### config.mk
export PLATFORM = asap7
export DESIGN_NAME = snake_state_engine_flat
export DESIGN_NICKNAME = d
export VERILOG_FILES = /design/src/rtl/snake_state_engine_if.sv /design/src/rtl/snake_state_engine.sv /design/src/flat_wrapper.sv
export SDC_FILE = /design/constraint.sdc
export NUM_CORES = 1
export LEC_CHECK = 0
export BUFFER_PORTS_ARGS = -buffer_cell BUFx4_ASAP7_75t_R
export CORE_MARGIN = 0.5
export CORE_UTILIZATION = 45
export CORNER = BC
export CTS_CLUSTER_DIAMETER = 30
export DETAILED_ROUTE_END_ITERATION = 8
export GPL_TIMING_DRIVEN = 0
export MAX_ROUTING_LAYER = M5
export PLACE_DENSITY_LB_ADDON = 0.12
export SYNTH_ARGS = -nofsm -noshare
export SYNTH_HDL_FRONTEND = slang
export SYNTH_SLANG_ARGS = --single-unit
### constraint.sdc
# times in ps, capacitances in fF
create_clock -name Clk -period 560 [get_ports Clk]
set_clock_uncertainty 15 [all_clocks]
set_input_delay 84 -clock Clk [delete_from_list [all_inputs] [get_ports Clk]]
set_output_delay 84 -clock Clk [all_outputs]
set_load 5 [all_outputs]
### src/rtl/snake_state_engine_if.sv
// snake_state_engine_if: move/start/button strobes in, rendered game-state bundle out
interface snake_state_engine_if;
    logic         Tick;
    logic         Start;
    logic         BtnU;
    logic         BtnD;
    logic         BtnL;
    logic         BtnR;
    logic [127:0] Locations_Flat;
    logic [7:0]   Food;
    logic [3:0]   Length;
    logic         Qw;
    logic         Ql;
    logic         Qc;

    modport master (
        output Tick, Start, BtnU, BtnD, BtnL, BtnR,
        input  Locations_Flat, Food, Length, Qw, Ql, Qc
    );

    modport slave (
        input  Tick, Start, BtnU, BtnD, BtnL, BtnR,
        output Locations_Flat, Food, Length, Qw, Ql, Qc
    );
endinterface

### src/rtl/snake_state_engine.sv
// snake_state_engine: 16x16 snake game core (segments, food, length, win/lose/consume); define WRAP_EN to make walls wrap
module snake_state_engine #(
    parameter int unsigned WIN_LEN   = 15,
    parameter logic [7:0]  START_POS = 8'h77,
    parameter logic [7:0]  FOOD_INIT = 8'h7B,
    parameter logic [7:0]  LFSR_SEED = 8'hA5
) (
    input logic Clk,
    input logic Reset,
    snake_state_engine_if.slave bus
);
    typedef enum logic [2:0] {INIT, RUN, CONSUME, WIN, LOSE} state_t;
    typedef enum logic [1:0] {UP, DOWN, LEFT, RIGHT} dir_t;

    state_t     state, state_n;
    dir_t       dir, dir_n, pend, pend_n, req, eff;
    logic [7:0] seg [16];
    logic [7:0] seg_n [16];
    logic [7:0] food, food_n, lfsr, new_head;
    logic [3:0] length, length_n, row, col;
    logic       qw, ql, qc, btn, wall, eat, hit, taken;

    // Free-running food LFSR, x^8+x^6+x^5+x^4+1
    always_ff @(posedge Clk) begin
        if (Reset) lfsr <= LFSR_SEED;
        else       lfsr <= {lfsr[6:0], lfsr[7] ^ lfsr[5] ^ lfsr[4] ^ lfsr[3]};
    end

    // Button decode, next head cell and collision tests
    always_comb begin
        btn = bus.BtnU | bus.BtnD | bus.BtnL | bus.BtnR;
        req = bus.BtnU ? UP : bus.BtnD ? DOWN : bus.BtnL ? LEFT : RIGHT;
        eff = (state == RUN && bus.Tick) ? pend : dir;
        row = seg[0][7:4];
        col = seg[0][3:0];
        new_head = pend == UP   ? {row - 4'd1, col} :
                   pend == DOWN ? {row + 4'd1, col} :
                   pend == LEFT ? {row, col - 4'd1} : {row, col + 4'd1};
`ifdef WRAP_EN
        wall = 1'b0;
`else
        wall = (pend == UP && row == 4'd0) || (pend == DOWN && row == 4'd15) ||
               (pend == LEFT && col == 4'd0) || (pend == RIGHT && col == 4'd15);
`endif
        eat = new_head == food;
        hit = 1'b0;
        taken = 1'b0;
        // The tail vacates on a plain move, but stays put when the snake grows
        for (int i = 1; i < 16; i++)
            if (seg[i] == new_head && 4'(i) < (eat ? length : length - 4'd1)) hit = 1'b1;
        for (int i = 0; i < 16; i++)
            if (seg[i] == lfsr && 4'(i) < length) taken = 1'b1;
    end

    // Game FSM next state and datapath update; everything holds by default
    always_comb begin
        state_n = state;
        dir_n = dir;
        pend_n = (btn && !(req == dir_t'(eff ^ 2'd1) && length > 4'd1)) ? req : pend;
        seg_n = seg;
        length_n = length;
        food_n = food;
        if (state == INIT) begin
            pend_n = pend;
            if (bus.Start) state_n = RUN;
        end else if (state == RUN) begin
            if (bus.Tick) begin
                dir_n = pend;
                if (wall || hit) state_n = LOSE;
                else begin
                    for (int i = 15; i > 0; i--) seg_n[i] = seg[i-1];
                    seg_n[0] = new_head;
                    if (eat) begin
                        length_n = length + 4'd1;
                        state_n = CONSUME;
                    end
                end
            end
        end else if (state == CONSUME) begin
            food_n = lfsr;
            state_n = taken ? CONSUME : (length == 4'(WIN_LEN) ? WIN : RUN);
        end else begin
            pend_n = pend;
            if (bus.Start) begin
                state_n = INIT;
                dir_n = RIGHT;
                pend_n = RIGHT;
                seg_n = '{default: START_POS};
                length_n = 4'd1;
                food_n = FOOD_INIT;
            end
        end
    end

    // State and datapath registers; status flags are registered copies of the next state
    always_ff @(posedge Clk) begin
        if (Reset) begin
            state <= INIT;
            dir <= RIGHT;
            pend <= RIGHT;
            seg <= '{default: START_POS};
            length <= 4'd1;
            food <= FOOD_INIT;
            qw <= 1'b0;
            ql <= 1'b0;
            qc <= 1'b0;
        end else begin
            state <= state_n;
            dir <= dir_n;
            pend <= pend_n;
            seg <= seg_n;
            length <= length_n;
            food <= food_n;
            qw <= state_n == WIN;
            ql <= state_n == LOSE;
            qc <= state_n == CONSUME;
        end
    end

    for (genvar g = 0; g < 16; g++) begin : g_flat
        assign bus.Locations_Flat[127-8*g -: 8] = seg[g];
    end

    assign bus.Food = food;
    assign bus.Length = length;
    assign bus.Qw = qw;
    assign bus.Ql = ql;
    assign bus.Qc = qc;
endmodule

### src/flat_wrapper.sv
// flat-port wrapper written by rule: the top's interface ports become plain ports
module snake_state_engine_flat 
#(
    parameter int unsigned WIN_LEN   = 15,
    parameter logic [7:0]  START_POS = 8'h77,
    parameter logic [7:0]  FOOD_INIT = 8'h7B,
    parameter logic [7:0]  LFSR_SEED = 8'hA5
)
  (Clk, Reset, bus_Tick, bus_Start, bus_BtnU, bus_BtnD, bus_BtnL, bus_BtnR, bus_Locations_Flat, bus_Food, bus_Length, bus_Qw, bus_Ql, bus_Qc);
  snake_state_engine_if bus_i ();
  input logic Clk;
  input logic Reset;
  input wire logic [$bits(bus_i.Tick)-1:0] bus_Tick;
  input wire logic [$bits(bus_i.Start)-1:0] bus_Start;
  input wire logic [$bits(bus_i.BtnU)-1:0] bus_BtnU;
  input wire logic [$bits(bus_i.BtnD)-1:0] bus_BtnD;
  input wire logic [$bits(bus_i.BtnL)-1:0] bus_BtnL;
  input wire logic [$bits(bus_i.BtnR)-1:0] bus_BtnR;
  output wire logic [$bits(bus_i.Locations_Flat)-1:0] bus_Locations_Flat;
  output wire logic [$bits(bus_i.Food)-1:0] bus_Food;
  output wire logic [$bits(bus_i.Length)-1:0] bus_Length;
  output wire logic [$bits(bus_i.Qw)-1:0] bus_Qw;
  output wire logic [$bits(bus_i.Ql)-1:0] bus_Ql;
  output wire logic [$bits(bus_i.Qc)-1:0] bus_Qc;
  assign bus_i.Tick = bus_Tick;
  assign bus_i.Start = bus_Start;
  assign bus_i.BtnU = bus_BtnU;
  assign bus_i.BtnD = bus_BtnD;
  assign bus_i.BtnL = bus_BtnL;
  assign bus_i.BtnR = bus_BtnR;
  assign bus_Locations_Flat = bus_i.Locations_Flat;
  assign bus_Food = bus_i.Food;
  assign bus_Length = bus_i.Length;
  assign bus_Qw = bus_i.Qw;
  assign bus_Ql = bus_i.Ql;
  assign bus_Qc = bus_i.Qc;
  snake_state_engine #(.WIN_LEN(WIN_LEN), .START_POS(START_POS), .FOOD_INIT(FOOD_INIT), .LFSR_SEED(LFSR_SEED)) u_core (.Clk(Clk), .Reset(Reset), .bus(bus_i));
endmodule
Word level (Yosys, flattened, before mapping)
Index checks and enable logic that the tools add are counted.

Flip-flop bits (word level): 158. Output and inout port bits: 143.

Order comparisons: 30. Mux-type cells: 67. $add $sub $neg: 6. Equality and inequality tests: 46. Bitwise gates (word level): 9. Reductions and logical operators: 53.

Operator list (number): $mux W128 (5); $eq A8 B8 Y1 (30); $lt A4 B4 Y1 const A (14); $logic_and A1 B1 Y1 (36); $lt A3 B4 Y1 const A (8); $mux W4 (8); $mux W8 (4); $mux W1 (30); $mux W3 (9); $mux W2 (11); $lt A2 B4 Y1 const A (4); $add A4 B1 Y4 const B (3); $eq A4 B4 Y1 const B (3); $lt A1 B4 Y1 const A (3); $sub A4 B1 Y4 const B (3); $eq A3 B2 Y1 const B (3); $logic_not A4 Y1 (2); $reduce_and A6 Y1 (1); $reduce_and A5 Y1 (1); $eq A2 B2 Y1 const B (2); $gt A4 B1 Y1 const B (1); $logic_or A1 B1 Y1 (4); $ne A2 B1 Y1 const B (2); $ne A2 B2 Y1 const B (2); other kinds (15) (22).

Depth between registers and ports, before layout
Gate-level depths: netlist of run 1.

Depth in word-level cells: 28. Gate-level depth with buffers: 22.

Worst setup path after synthesis of run 1
Ideal clock, no wire load.

Path type: flip-flop to flip-flop. From: register u_core.pend[1]. To: register u_core.seg, in the netlist u_core.bus.Locations_Flat[0]. Data arrival time: 494.5 ps. Required time: 530.0 ps. Cell stages (with the launch flop): 21. Buffers on the path: 6. Library setup time: 15.0 ps. Period minus slack after synthesis: 524.5 ps. Path slack: 35.5 ps. Cell sequence: DFFHQNx1 -> BUFx3 -> INVx1 -> BUFx2 -> BUFx2 -> AND2x2 -> FAx1 -> XOR2x2 -> OR3x1 -> AND2x2 -> BUFx2 -> XNOR2x2 -> AND4x1 -> AND2x2 -> OR4x1 -> OR5x1 -> AOI221x1 -> BUFx3 -> BUFx3 -> AO211x2 -> OA21x2.

Word-level cells in the longest chain between the ends: 25. Elaborated cells on any way between the ends: 75.

RTL lines: start, declared (line snake_state_engine.sv:16) `dir_t dir, dir_n, pend, pend_n, req, eff;`; start signal, assigned (line snake_state_engine.sv:110) `pend <= pend_n;`; $eq A2 B2 Y1 (line snake_state_engine.sv:38, snake_state_engine.sv:43); $mux W4 (line snake_state_engine.sv:38) `pend == LEFT ? {row, col - 4'd1} : {row, col + 4'd1};`; $mux W8 (line snake_state_engine.sv:37) `pend == DOWN ? {row + 4'd1, col} :`; $mux W8 (line snake_state_engine.sv:36) `new_head = pend == UP ? {row - 4'd1, col} :`; $eq A8 B8 Y1 (line snake_state_engine.sv:45) `eat = new_head == food;`; $mux W4 (line snake_state_engine.sv:50) `if (seg[i] == new_head && 4'(i) < (eat ? length : length - 4'd1)) hit = 1'b1;`; $lt A1 B4 Y1 (line snake_state_engine.sv:50); $logic_and A1 B1 Y1 (line snake_state_engine.sv:50); $mux W1 (14 in series) (line snake_state_engine.sv:50); $logic_or A1 B1 Y1 (*) (line snake_state_engine.sv:69) `if (wall || hit) state_n = LOSE;`; $ne A2 B2 Y1 (no source line) (*); $reduce_and A5 Y1 (no source line) (*); end signal, assigned (line snake_state_engine.sv:111) `seg <= seg_n;`; end, declared (line snake_state_engine.sv:17) `logic [7:0] seg [16];`.

Mark *: on every way between the ends. The rest lies on a longest branch, timed or not. A chain may end at the register's enable or synchronous reset.

Worst setup path in the final report of run 1
From: register u_core.pend[1]. To: register u_core.seg, in the netlist u_core.bus.Locations_Flat[6].

The elaborated chain is that of the path after synthesis.

==> results of run 1 <==
[worst paths after layout]
path	startpoint	end	slack (ps)
setup reg to reg	u_core.pend[1]$_SDFFE_PP1P_	u_core.bus.Locations_Flat[6]$_SDFFE_PP1P_	8
setup / recovery	u_core.pend[1]$_SDFFE_PP1P_	u_core.bus.Locations_Flat[6]$_SDFFE_PP1P_	8
hold / removal	u_core.bus.Food[4]$_SDFFE_PP1P_	u_core.bus.Food[4]$_SDFFE_PP1P_	32
hold reg to reg	u_core.bus.Food[4]$_SDFFE_PP1P_	u_core.bus.Food[4]$_SDFFE_PP1P_	32
[area by class of cell]
class                   count  area share (%)
multi-input cells        1106            59.2
flip-flops and latches    158            19.7
repair buffers            151            6.59
plain buffers             135            5.16
clock buffers              27            3.67
inverters                 187            3.50
well taps                 156            1.94
clock inverters             5           0.199
[metrics by stage]
| stage | util, % | TNS (ps) |
|---|---|---|
| 2_1_floorplan | - | 0 |
| 3_3_place_gp | 50.1 | -6313 |
| 3_5_place_dp | 50.1 | -6353 |
| 4_1_cts | 52.2 | 0 |
| 5_1_grt | 52.2 | 0 |
| 6_report | 52.2 | 0 |
[cells in the final DEF (no fill, tap or decap), types with 7 or more instances in the layout]
cell                  instances
AO21x1_ASAP7_75t_R           60
OA211x2_ASAP7_75t_R          45
AO211x2_ASAP7_75t_R          96
AND5x1_ASAP7_75t_R            9
AO22x1_ASAP7_75t_R           13
AO221x1_ASAP7_75t_R          10
BUFx3_ASAP7_75t_R            20
AND3x1_ASAP7_75t_R           25
BUFx2_ASAP7_75t_R            99
BUFx16f_ASAP7_75t_R          16
OR4x1_ASAP7_75t_R            37
AND2x2_ASAP7_75t_R           19
XNOR2x2_ASAP7_75t_R         112
OR3x1_ASAP7_75t_R            37
OAI21x1_ASAP7_75t_R          11
BUFx4_ASAP7_75t_R           148
NAND2x1_ASAP7_75t_R         153
OR2x2_ASAP7_75t_R           106
DFFHQNx1_ASAP7_75t_R        158
XOR2x2_ASAP7_75t_R          120
OA21x2_ASAP7_75t_R          119
AO31x2_ASAP7_75t_R            9
XNOR2x1_ASAP7_75t_R           7
NAND3x1_ASAP7_75t_R           8
AND4x1_ASAP7_75t_R           15
AOI21x1_ASAP7_75t_R           7
BUFx6f_ASAP7_75t_R           10
INVx1_ASAP7_75t_R           186
OR5x1_ASAP7_75t_R             8
NOR2x1_ASAP7_75t_R           46
[power breakdown]
group	internal (mW)	switching, mW	total, mW
logic	0.254	0.285	0.539
clock network	0.454	0.213	0.666
registers	0.433	0.00404	0.437
[registers in the layout (all words and copies together) (netlist names)]
name,count
u_core.bus.Locations_Flat,128
u_core.bus.Ql,1
u_core.bus.Qw,1
u_core.bus.Length,4
u_core.bus.Qc,1
u_core.state,3
u_core.pend,2
u_core.dir,2
u_core.bus.Food,8
u_core.lfsr,8
[timing repair]
action / 4_1_cts / 5_1_grt
cloned: 0 / 0
hold endpoints to repair: 0 / 0
gates resized for setup: 3 / 6
endpoints found under the setup margin: 138 / 63
pin swaps: 1 / 0
setup buffers: 3 / 0
[per-layer routing]
layer | wire length (um) | up-vias | track usage, %
M2 | 2550 | 8689 | 35.2
M4 | 510 | 135 | 4.05
M5 | 126 | 0 | 2.92
M1 | - | 5614 | -
M3 | 3020 | 951 | 29.9
M6 | 0 | 0 | -
M7 | 0 | - | -
[kinds of logic (layout without fill, tap and decap cells)]
kind of cell	after synthesis	after routing	synth area share (%)
AOI/OAI and AO/OA	391	391	27.3
xor gates and xnor gates	239	239	18.8
adders and majority gates	1	1	0.0997
buffers and inverters	324	505	9.90
DFF	158	158	22.5
and+or+nand+nor	475	475	21.5
[synthesized netlist by cell type (4+ instances only)]
cell	number	share of area (%)
NOR2x1_ASAP7_75t_R	46	2.0
OR4x1_ASAP7_75t_R	37	1.8
DFFHQNx1_ASAP7_75t_R	158	22
BUFx3_ASAP7_75t_R	17	0.73
AOI211x1_ASAP7_75t_R	5	0.43
AO22x1_ASAP7_75t_R	13	0.83
OR2x2_ASAP7_75t_R	106	4.5
AND2x2_ASAP7_75t_R	20	0.85
AND3x1_ASAP7_75t_R	25	1.1
BUFx12f_ASAP7_75t_R	6	0.77
XOR2x2_ASAP7_75t_R	120	9.4
AO32x1_ASAP7_75t_R	4	0.23
INVx1_ASAP7_75t_R	187	4.0
NAND2x1_ASAP7_75t_R	153	6.5
XNOR2x2_ASAP7_75t_R	112	8.8
NAND3x1_ASAP7_75t_R	8	0.63
OR3x1_ASAP7_75t_R	38	1.6
AOI21x1_ASAP7_75t_R	7	0.40
AO21x1_ASAP7_75t_R	60	2.6
AND4x1_ASAP7_75t_R	15	0.75
AND5x1_ASAP7_75t_R	9	0.51
BUFx6f_ASAP7_75t_R	8	0.57
BUFx2_ASAP7_75t_R	103	3.7
OA211x2_ASAP7_75t_R	45	2.6
AO211x2_ASAP7_75t_R	96	11
AO221x1_ASAP7_75t_R	10	0.71
OA21x2_ASAP7_75t_R	119	5.9
XNOR2x1_ASAP7_75t_R	7	0.60
AO31x2_ASAP7_75t_R	9	1.0
OR5x1_ASAP7_75t_R	8	0.46
NOR3x1_ASAP7_75t_R	6	0.47
OAI21x1_ASAP7_75t_R	11	0.63
[worst reg2reg max path: cells and delay by family, from the launching register on]
family,cells,stage delay (ps)
simple gates,6,170
xor+xnor,1,29
compound gates,5,116
buf+inv,7,158
fa+ha+maj,1,18
flops,1,36
==> metrics.md, run 1 <==
| Metric | Value |
|---|---|
| Remaining DRCs | 0 |
| Final hold vios | 0 |
| Routed wirelength normalized by instance count | 3.22 um |
| Final standard cell area without fillers | 234 um2 |
| Count of TritonRoute iterations in the first routing pass | 4 |
| Detailed-route wire length | 6.21 mm |
| Inst Count DP | about 1900 |
| Max_slew headroom | 72.2% |
| Placeable core region | ~450 um2 |
| Sort of element at the start of the critical path | register |
| Number of synthesized register bits | roughly 160 |
| Placed wire-length estimate | approximately 4.7 mm |
| Post-layout instance count excluding filler cells | slightly below 2000 |
| Final critical-path required period | 552 ps |
| Number of buffers created by CTS | 17 |
| Cell area reported after detailed placement | 224 um2 |
| Number of antenna cells inserted | 0 |
| Final Max Slew Viols | 0 |
| CP top delay family | simple AND/OR/NAND/NOR gates |
| Total die area | 499 um2 |
| Fraction of layout instances using a drive strength above 1 | 54.0% |
| Critical path buffers and inverters | 7 |
| Filler cell count in the final layout | 2402 |
| Proportion of register bits with asynchronous set or reset after synthesis | 0% |
| CP dominant cell by count | BUFx6f_ASAP7_75t_R |
| Number of antenna-violating nets in the routed design | 0 |
| Leakage | around 190 nW |
| Largest net degree at the start of global routing | 20 |
| Average footprint of a synthesized cell | ~0.13 um2 |
| Register area share after synthesis | 22.5% |
| Via count | 15400 |
| CP peak stage delay | 36 ps |
| Post-CTS Hold Buffers | 0 |
| Placer congestion estimate | 0.711 |
| Number of nets produced by synthesis | 1597 |
| Number of I/O pins | approximately 150 |
| Worst endpoint required time | around 600 ps |
| Maximum Capacitance Violations | 0 |
| Critical path start-end classification | reg2reg |
| CP arrival | 589 ps |
| Post-layout worst setup margin | 8.49 ps |
| TritonCTS clock tree | built |
| Vias/cell | 7.99 |
| Tcrit/Tclk final | around 98% |
| Cell chain of the critical path | BUFx3, INVx2, BUFx6f, AND2x2, FAx1, XOR2x2, OR3x2, AND3x1, OR4x1, AO211x2, BUFx6f, OR5x1, AOI21x1, OA31x2, OR2x2, BUFx6f, OA21x2, BUFx12f, BUFx12f, OA21x2 |
| Via count of the first global-routing pass | 13600 |
| Initial DRC count | 307 |
| Clock Root Buffer | BUFx8_ASAP7_75t_R |
| Crit. End Element | register |
| Levels on crit path | 20 |
| Fmax | 1810 MHz |
| Initial cell density of the core | between 40% and 50% |
| Main synth FF type | DFFHQNx1_ASAP7_75t_R |
| Total clock sinks | between 150 and 200 |
| Storage cell area | 46.1 um2 |
| Worst IR drop on VDD | around 4600 uV |
| Total Power | 1.64 mW |
| WHS Path Cells | 2 |
| Maximum root-to-sink buffer count | 2 |
| Cell with the largest stage delay on the worst path | DFFHQNx1_ASAP7_75t_R |
| Number of levels in the clock H-tree | 4 |
| Clock insertion delay at the later pin of the skew report | approximately 66 ps |
| Die height | 22.3 um |
| Post-layout net count | 1765 |
| Clock input transition at the sequential cells of the worst setup and hold paths | 11 ps |
| Die boundary width | 22.3 um |
| Final count of negative-setup-slack endpoints | 0 |
| Number of warnings reported in the yosys synthesis log | 1 |
| Number of buffers inserted by port buffering | 148 |
| Post-Synthesis Cell Area | 205 um2 |
| Overall Global Routing Usage | 19.3% |
| Library cells used by synthesis | 44 |
| Worst-path maximum fanout | 19 |
| Unrepaired setup endpoints after global routing | no |
| Post-synthesis instance total | approximately 1600 |
| Transition time of the tightest slew-check pin | 88.9 ps |
| Area used by multi-input combinational logic | 139 um2 |
| Total congestion overflow | 0 |
| Worst Setup Slack post-DPL | -56.3 ps |
| Status | completed |
| Kind of path behind the tightest hold check | reg2reg |
| Power Density | around 7000 mW/mm2 |
| Wire length of the first global-routing pass | 8.71 mm |
| Tightest hold margin | 32.3 ps |
| Cell Rows | between 70 and 80 |
| Area growth from synthesis to final layout | 14.2% |
| Worst-case reg-to-reg path depth | 20 |
Note: power is estimated with default switching activity, not from simulation.
==> run 2: changes to the inputs <==
Settings changed: PLACE_DENSITY set to 0.66, PLACE_DENSITY_LB_ADDON 0.12 to not set.
==> run 2 against run 1 <==
  * Final cell count rose by 0.10%
  * Worst setup slack improved by 0.76 ps
  * Non-clock buffer count rose by 2
  * Sequential share of layout area barely moved
  * Flip-flop and latch count did not move
  * Combinational power fell by 0.9%
  * Die area did not move
  * Via count fell by 0.61%
  * Final area fell by 0.18%
==> metrics.md, run 2 (synthesis gave the netlist of run 1 again) <==
| Metric | Value |
|---|---|
| Placed wire-length estimate | 4.60 mm |
| Die boundary width | between 20 and 25 um |
| Total clock sinks | 158 |
| Critical path start-end classification | reg2reg |
| Final hold vios | 0 |
| Area growth from synthesis to final layout | 14.0% |
| Worst Setup Slack post-DPL | -44.4 ps |
| Maximum root-to-sink buffer count | 2 |
| Fraction of layout instances using a drive strength above 1 | between 50% and 60% |
| Status | completed |
| Number of levels in the clock H-tree | 4 |
| Power Density | a little under 7000 mW/mm2 |
| Final standard cell area without fillers | around 230 um2 |
| Most frequent cells in the layout | INVx1_ASAP7_75t_R, DFFHQNx1_ASAP7_75t_R, NAND2x1_ASAP7_75t_R |
| Maximum Capacitance Violations | 0 |
| Final count of negative-setup-slack endpoints | 0 |
| Initial DRC count | between 300 and 400 |
| Cell Rows | 78 |
| Clock input transition at the sequential cells of the worst setup and hold paths | 11 ps |
| Number of antenna-violating nets in the routed design | 0 |
| Leakage | approximately 190 nW |
| Post-layout net count | 1767 |
| Register-to-Register Setup Slack | between 9 and 10 ps |
| Fmax | ~1800 MHz |
| Largest net degree at the start of global routing | 17 |
| Worst-path maximum fanout | 10 |
| Placeable core region | 448 um2 |
| Via count | 15300 |
| Transition time of the tightest slew-check pin | 81.5 ps |
| Max Used Layer | M5 |
| Clock insertion delay at the later pin of the skew report | 65 ps |
| Placer congestion estimate | 0.756 |
| Critical path buffers and inverters | 7 |
| Die height | 22.3 um |
| Number of antenna cells inserted | 0 |
| Tcrit/Tclk final | 98.3% |
| Remaining DRCs | 0 |
| Cell chain of the critical path | BUFx3, INVx2, BUFx4f, BUFx6f, AND2x2, FAx1, XOR2x2, OR3x2, AND2x2, BUFx4f, XNOR2x2, AND4x1, AND2x2, OR4x1, OR5x1, AO221x1, OA21x2, BUFx12f, BUFx12f, OA21x2 |
| Total congestion overflow | 0 |
| Number of buffers inserted by port buffering | about 150 |
| Wire length of the first global-routing pass | 8.50 mm |
| Number of buffers created by CTS | 17 |
| Sort of element at the start of the critical path | register |
| Cell with the largest stage delay on the worst path | OR5x1_ASAP7_75t_R |
| Kind of path behind the tightest hold check | reg2reg |
| Post-CTS Hold Buffers | 0 |
| Routed wirelength normalized by instance count | between 3 and 4 um |
| Worst IR drop on VDD | ~4000 uV |
| Total routed wire length on the M2 layer | 2.36 mm |
| Worst endpoint required time | 600 ps |
| TritonCTS clock tree | built |
| Detailed-route wire length | 5.99 mm |
| M3 layer wire length in the routed design | just under 3 mm |
| Via count of the first global-routing pass | 13700 |
| CP top delay family | simple AND/OR/NAND/NOR gates |
| Final critical-path required period | 551 ps |
| Wire length on M4 | 551 um |
| Initial cell density of the core | 45.7% |
| Inst Count DP | 1892 |
| Clock Root Buffer | BUFx8_ASAP7_75t_R |
| Overall Global Routing Usage | a little under a fifth |
| Unrepaired setup endpoints after global routing | no |
| Vias/cell | 7.94 |
| Count of TritonRoute iterations in the first routing pass | 4 |
| Total die area | between 400 and 500 um2 |
| Crit. End Element | register |
| CP arrival | roughly 590 ps |
| Max_slew headroom | 74.5% |
| Final Max Slew Viols | 0 |
| Most frequent standard cell in the layout excluding fill and tap cells | INVx1_ASAP7_75t_R |
| CP peak stage delay | ~37 ps |
| Post-layout worst setup margin | a little over 9 ps |
| Number of I/O pins | 151 |
| Cell area reported after detailed placement | 224 um2 |
| Flip-flop count of the largest register, all copies and words added | 128 |
| CP dominant cell by count | AND2x2_ASAP7_75t_R |
| Post-layout instance count excluding filler cells | 1927 |
[run 2: timing repair]
action,CTS,global route
pin swaps,1,1
gates resized for setup,6,6
setup buffers,2,1
setup endpoints to repair,138,101
[run 2: worst paths after layout]
| check | from | end | cells after the start |
|---|---|---|---|
| max | u_core.pend[1]$_SDFFE_PP1P_ | u_core.bus.Locations_Flat[14]$_SDFFE_PP1P_ | 20 |
| min | u_core.bus.Food[4]$_SDFFE_PP1P_ | u_core.bus.Food[4]$_SDFFE_PP1P_ | 2 |
| max reg2reg | u_core.pend[1]$_SDFFE_PP1P_ | u_core.bus.Locations_Flat[14]$_SDFFE_PP1P_ | 20 |
| min reg2reg | u_core.bus.Food[4]$_SDFFE_PP1P_ | u_core.bus.Food[4]$_SDFFE_PP1P_ | 2 |
[run 2: worst min-delay path, stage by stage, from the launching register on]
cell	delay, ps
DFFHQNx1_ASAP7_75t_R	37
AO22x1_ASAP7_75t_R	17
NAND2x1_ASAP7_75t_R	6
[run 2: final cells by class]
type | instances | area, um2
buffer | 137 | 12.3
sequential | 158 | 46.1
multi-input combinational | 1106 | 138
fill | 2315 | 215
timing repair buffer | 151 | 15.4
inverter | 187 | 8.19
tap | 156 | 4.55
clock inverter | 6 | 0.816
clock buffer | 26 | 7.70
[run 2: metrics by stage]
step	total power, mW	setup TNS (ps)	hold slack [ps]	util [%]
final	1.59	0	33.7	52.1
after global routing	1.61	0	34.5	52.1
after CTS	1.58	0	33.2	52.1
after detailed placement	0.970	-4914	32.3	50.1
after global placement	0.966	-4806	32.2	50.1
after floorplan	0.899	0	30.9	-
[run 2: where the power goes]
group,internal [mW],switching [mW]
combinational,0.253,0.281
sequential,0.433,0.00389
clock,0.405,0.214
[run 2: routing by layer]
layer	vias up	track usage (%)
M7	-	-
M3	998	29.1
M1	5619	-
M5	0	2.55
M6	0	-
M2	8531	33.5
M4	147	3.73
==> run 3: changes to the inputs <==
Settings changed: CORE_ASPECT_RATIO set to 0.6, GPL_TIMING_DRIVEN 0 to not set.
==> run 3 against run 2 <==
  * Register-to-register slack improved by 20 ps
  * Sequential power increased by 4%
  * Final cell count decreased by 5.7%
  * Count of clock-buffer cells in the layout decreased by 2
  * Core utilization decreased by 2.6 points
  * Critical path depth decreased by 6
  * Fmax increased by 3.7%
  * Routed wire length decreased by 11%
  * Non-clock buffer count decreased by 105
  * Die area increased by 0.28%
  * Flip-flop and latch count unchanged
  * Worst setup slack improved by 20 ps
  * Critical path type unchanged
  * Critical endpoint is now u_core.bus.Locations_Flat[73]$_SDFFE_PP1P_
  * Largest cell class unchanged
==> metrics.md, run 3 (synthesis gave the netlist of run 1 again) <==
| Metric | Value |
|---|---|
| Status | completed |
| CP top delay family | compound AO/OA/AOI/OAI gates |
| Clock input transition at the sequential cells of the worst setup and hold paths | 10 ps |
| Power Density | between 6000 and 7000 mW/mm2 |
| CP peak stage delay | 59 ps |
| Maximum root-to-sink buffer count | 2 |
| Total die area | between 500 and 600 um2 |
| Cell Rows | 61 |
| CP dominant cell by count | OA211x2_ASAP7_75t_R |
| Transition time of the tightest slew-check pin | 217 ps |
| Total clock sinks | 158 |
| Clock Root Buffer | BUFx8_ASAP7_75t_R |
| Min-delay src | u_core.bus.Food[4]$_SDFFE_PP1P_ |
| Maximum Capacitance Violations | 0 |
| Worst reg2reg endpoint | u_core.bus.Locations_Flat[73]$_SDFFE_PP1P_ |
| M3 layer wire length in the routed design | 2.53 mm |
| Flip-flop count of the largest register, all copies and words added | ~130 |
| Reg-to-reg startpoint | u_core.pend[1]$_SDFFE_PP1P_ |
| Worst-path maximum fanout | 40 |
| Routed wirelength normalized by instance count | 2.95 um |
| Final hold vios | 0 |
| Critical path start-end classification | reg2reg |
| TritonCTS clock tree | built |
| Crit. End Element | register |
| Hold path endpoint | u_core.bus.Food[4]$_SDFFE_PP1P_ |
| Wire length on M4 | roughly 520 um |
| Inst Count DP | 1787 |
| Area used by multi-input combinational logic | between 100 and 150 um2 |
| Die boundary width | between 20 and 30 um |
| Number of levels in the clock H-tree | 4 |
| Total congestion overflow | 0 |
| Post-CTS Hold Buffers | 0 |
| Post-layout net count | 1662 |
| Number of buffers inserted by port buffering | 150 |
| Number of buffers created by CTS | 17 |
| Final critical-path required period | 531 ps |
| Filler cell count in the final layout | 2231 |
| Fmax | 1880 MHz |
| Sort of element at the start of the critical path | register |
| Overall Global Routing Usage | between 10% and 20% |
| Total routed wire length on the M2 layer | 2.22 mm |
| Leakage | 182 nW |
| Total setup buffers inserted after CTS | 0 |
| Via count of the first global-routing pass | 12900 |
| Most frequent cells in the layout | INVx1_ASAP7_75t_R, DFFHQNx1_ASAP7_75t_R, NAND2x1_ASAP7_75t_R |
| Number of antenna cells inserted | 0 |
| WHS Path Cells | 2 |
| Vias/cell | ~8.0 |
| Detailed-route wire length | 5.36 mm |
| Wire length of the first global-routing pass | slightly below 8 mm |
| Critical path buffers and inverters | 2 |
| Initial DRC count | just over 400 |
| Worst-case reg-to-reg path depth | 14 |
| Cell with the largest stage delay on the worst path | FAx1_ASAP7_75t_R |
| Placer congestion estimate | 0.718 |
| Largest net degree at the start of global routing | 63 |
| Final Max Slew Viols | 0 |
| Kind of path behind the tightest hold check | reg2reg |
| Worst endpoint required time | 595 ps |
| Via count | 14500 |
| Number of antenna-violating nets in the routed design | 0 |
| Worst IR drop on VDD | between 3000 and 4000 uV |
| Count of TritonRoute iterations in the first routing pass | 6 |
| Number of cells upsized or downsized after cts | 0 |
| Unrepaired setup endpoints after global routing | no |
| Area growth from synthesis to final layout | 9.34% |
| Final count of negative-setup-slack endpoints | 0 |
| Cell chain of the critical path | INVx1, AND2x2, FAx1, AOI21x1, XNOR2x2, OA211x2, OA211x2, AO22x1, OA31x2, OR5x1, AOI221x1, BUFx24, AO211x2, OA21x2 |
| Tcrit/Tclk final | 94.9% |
| Max_slew headroom | 32.2% |
| Post-layout instance count excluding filler cells | 1817 |
| Storage cell area | 46.1 um2 |
| Register-to-Register Setup Slack | 29 ps |
| Placed wire-length estimate | between 3 and 4 mm |
| Remaining DRCs | 0 |
| Setup TNS | 0 ps |
| CP arrival | 567 ps |
| Die height | 17.5 um |
| Placeable core region | 453 um2 |
| Fraction of layout instances using a drive strength above 1 | 51.1% |
| Most frequent standard cell in the layout excluding fill and tap cells | INVx1_ASAP7_75t_R |
| Clock insertion delay at the later pin of the skew report | approximately 62 ps |
| Number of I/O pins | 151 |
| Initial cell density of the core | 45.2% |
==> run 3: cell count changes in the layout (fill, tap and decap cells not counted), sizes merged <==
cell     before  now
CKINVDC       1    0
INV         192  193
BUF         314  207
==> run 3: how the worst max path moves through the flow <==
stage / slack [ps] / from / to / depth (start not counted)
final: 29 / u_core.pend[1]$_SDFFE_PP1P_ / u_core.bus.Locations_Flat[73]$_SDFFE_PP1P_ / 14
after global routing: 22 / u_core.bus.Locations_Flat[121]$_SDFFE_PP1P_ / u_core.bus.Locations_Flat[69]$_SDFFE_PP1P_ / 13
after CTS: 65 / u_core.pend[1]$_SDFFE_PP1P_ / u_core.bus.Locations_Flat[6]$_SDFFE_PP1P_ / 14
after detailed placement: 63 / u_core.bus.Locations_Flat[121]$_SDFFE_PP1P_ / u_core.bus.Locations_Flat[81]$_SDFFE_PP1P_ / 13
after global placement: 69 / u_core.pend[1]$_SDFFE_PP1P_ / u_core.bus.Locations_Flat[69]$_SDFFE_PP1P_ / 14
after floorplan: 36 / u_core.pend[1]$_SDFFE_PP1P_ / u_core.bus.Locations_Flat[0]$_SDFFE_PP1P_ / 20
==> run 3: stage by stage <==
stage	cell area, um2	setup WS (ps)	power [mW]	util (%)	hold WS (ps)
2_1_floorplan	205	35.5	0.899	-	30.9
3_3_place_gp	216	69.0	0.923	47.8	32.6
3_5_place_dp	216	63.4	0.926	47.8	33.0
4_1_cts	224	65.4	1.48	49.5	33.2
5_1_grt	224	22.1	1.51	49.5	36.0
6_report	224	28.8	1.48	49.5	33.1
==> run 3: worst min-delay path: cells and delay by family, from the launching register on <==
family,cells,cell delay (ps)
DFF,1,37
AOI/OAI and AO/OA,1,17
and+or+nand+nor,1,6
==> run 3: layer usage <==
layer  GRT usage [%]  part of all wire [%]
M6                 -                     0
M3              25.0                    47
M5              2.01                   1.6
M4              3.46                   9.7
M7                 -                     0
M2              31.6                    41
==> run 3: where the power goes <==
| part | internal, mW | switching [mW] |
|---|---|---|
| Sequential | 0.433 | 0.0215 |
| Combinational | 0.219 | 0.245 |
| Clock | 0.361 | 0.201 |
| Total | 1.01 | 0.467 |
==> run 3: layout make-up <==
type | count | share of cell area, %
clock buffer | 24 | 3.11
clock inverter | 6 | 0.228
inverter | 187 | 3.67
multi-input combinational | 1106 | 61.8
sequential | 158 | 20.6
tap | 153 | 1.99
timing repair buffer | 183 | 8.59
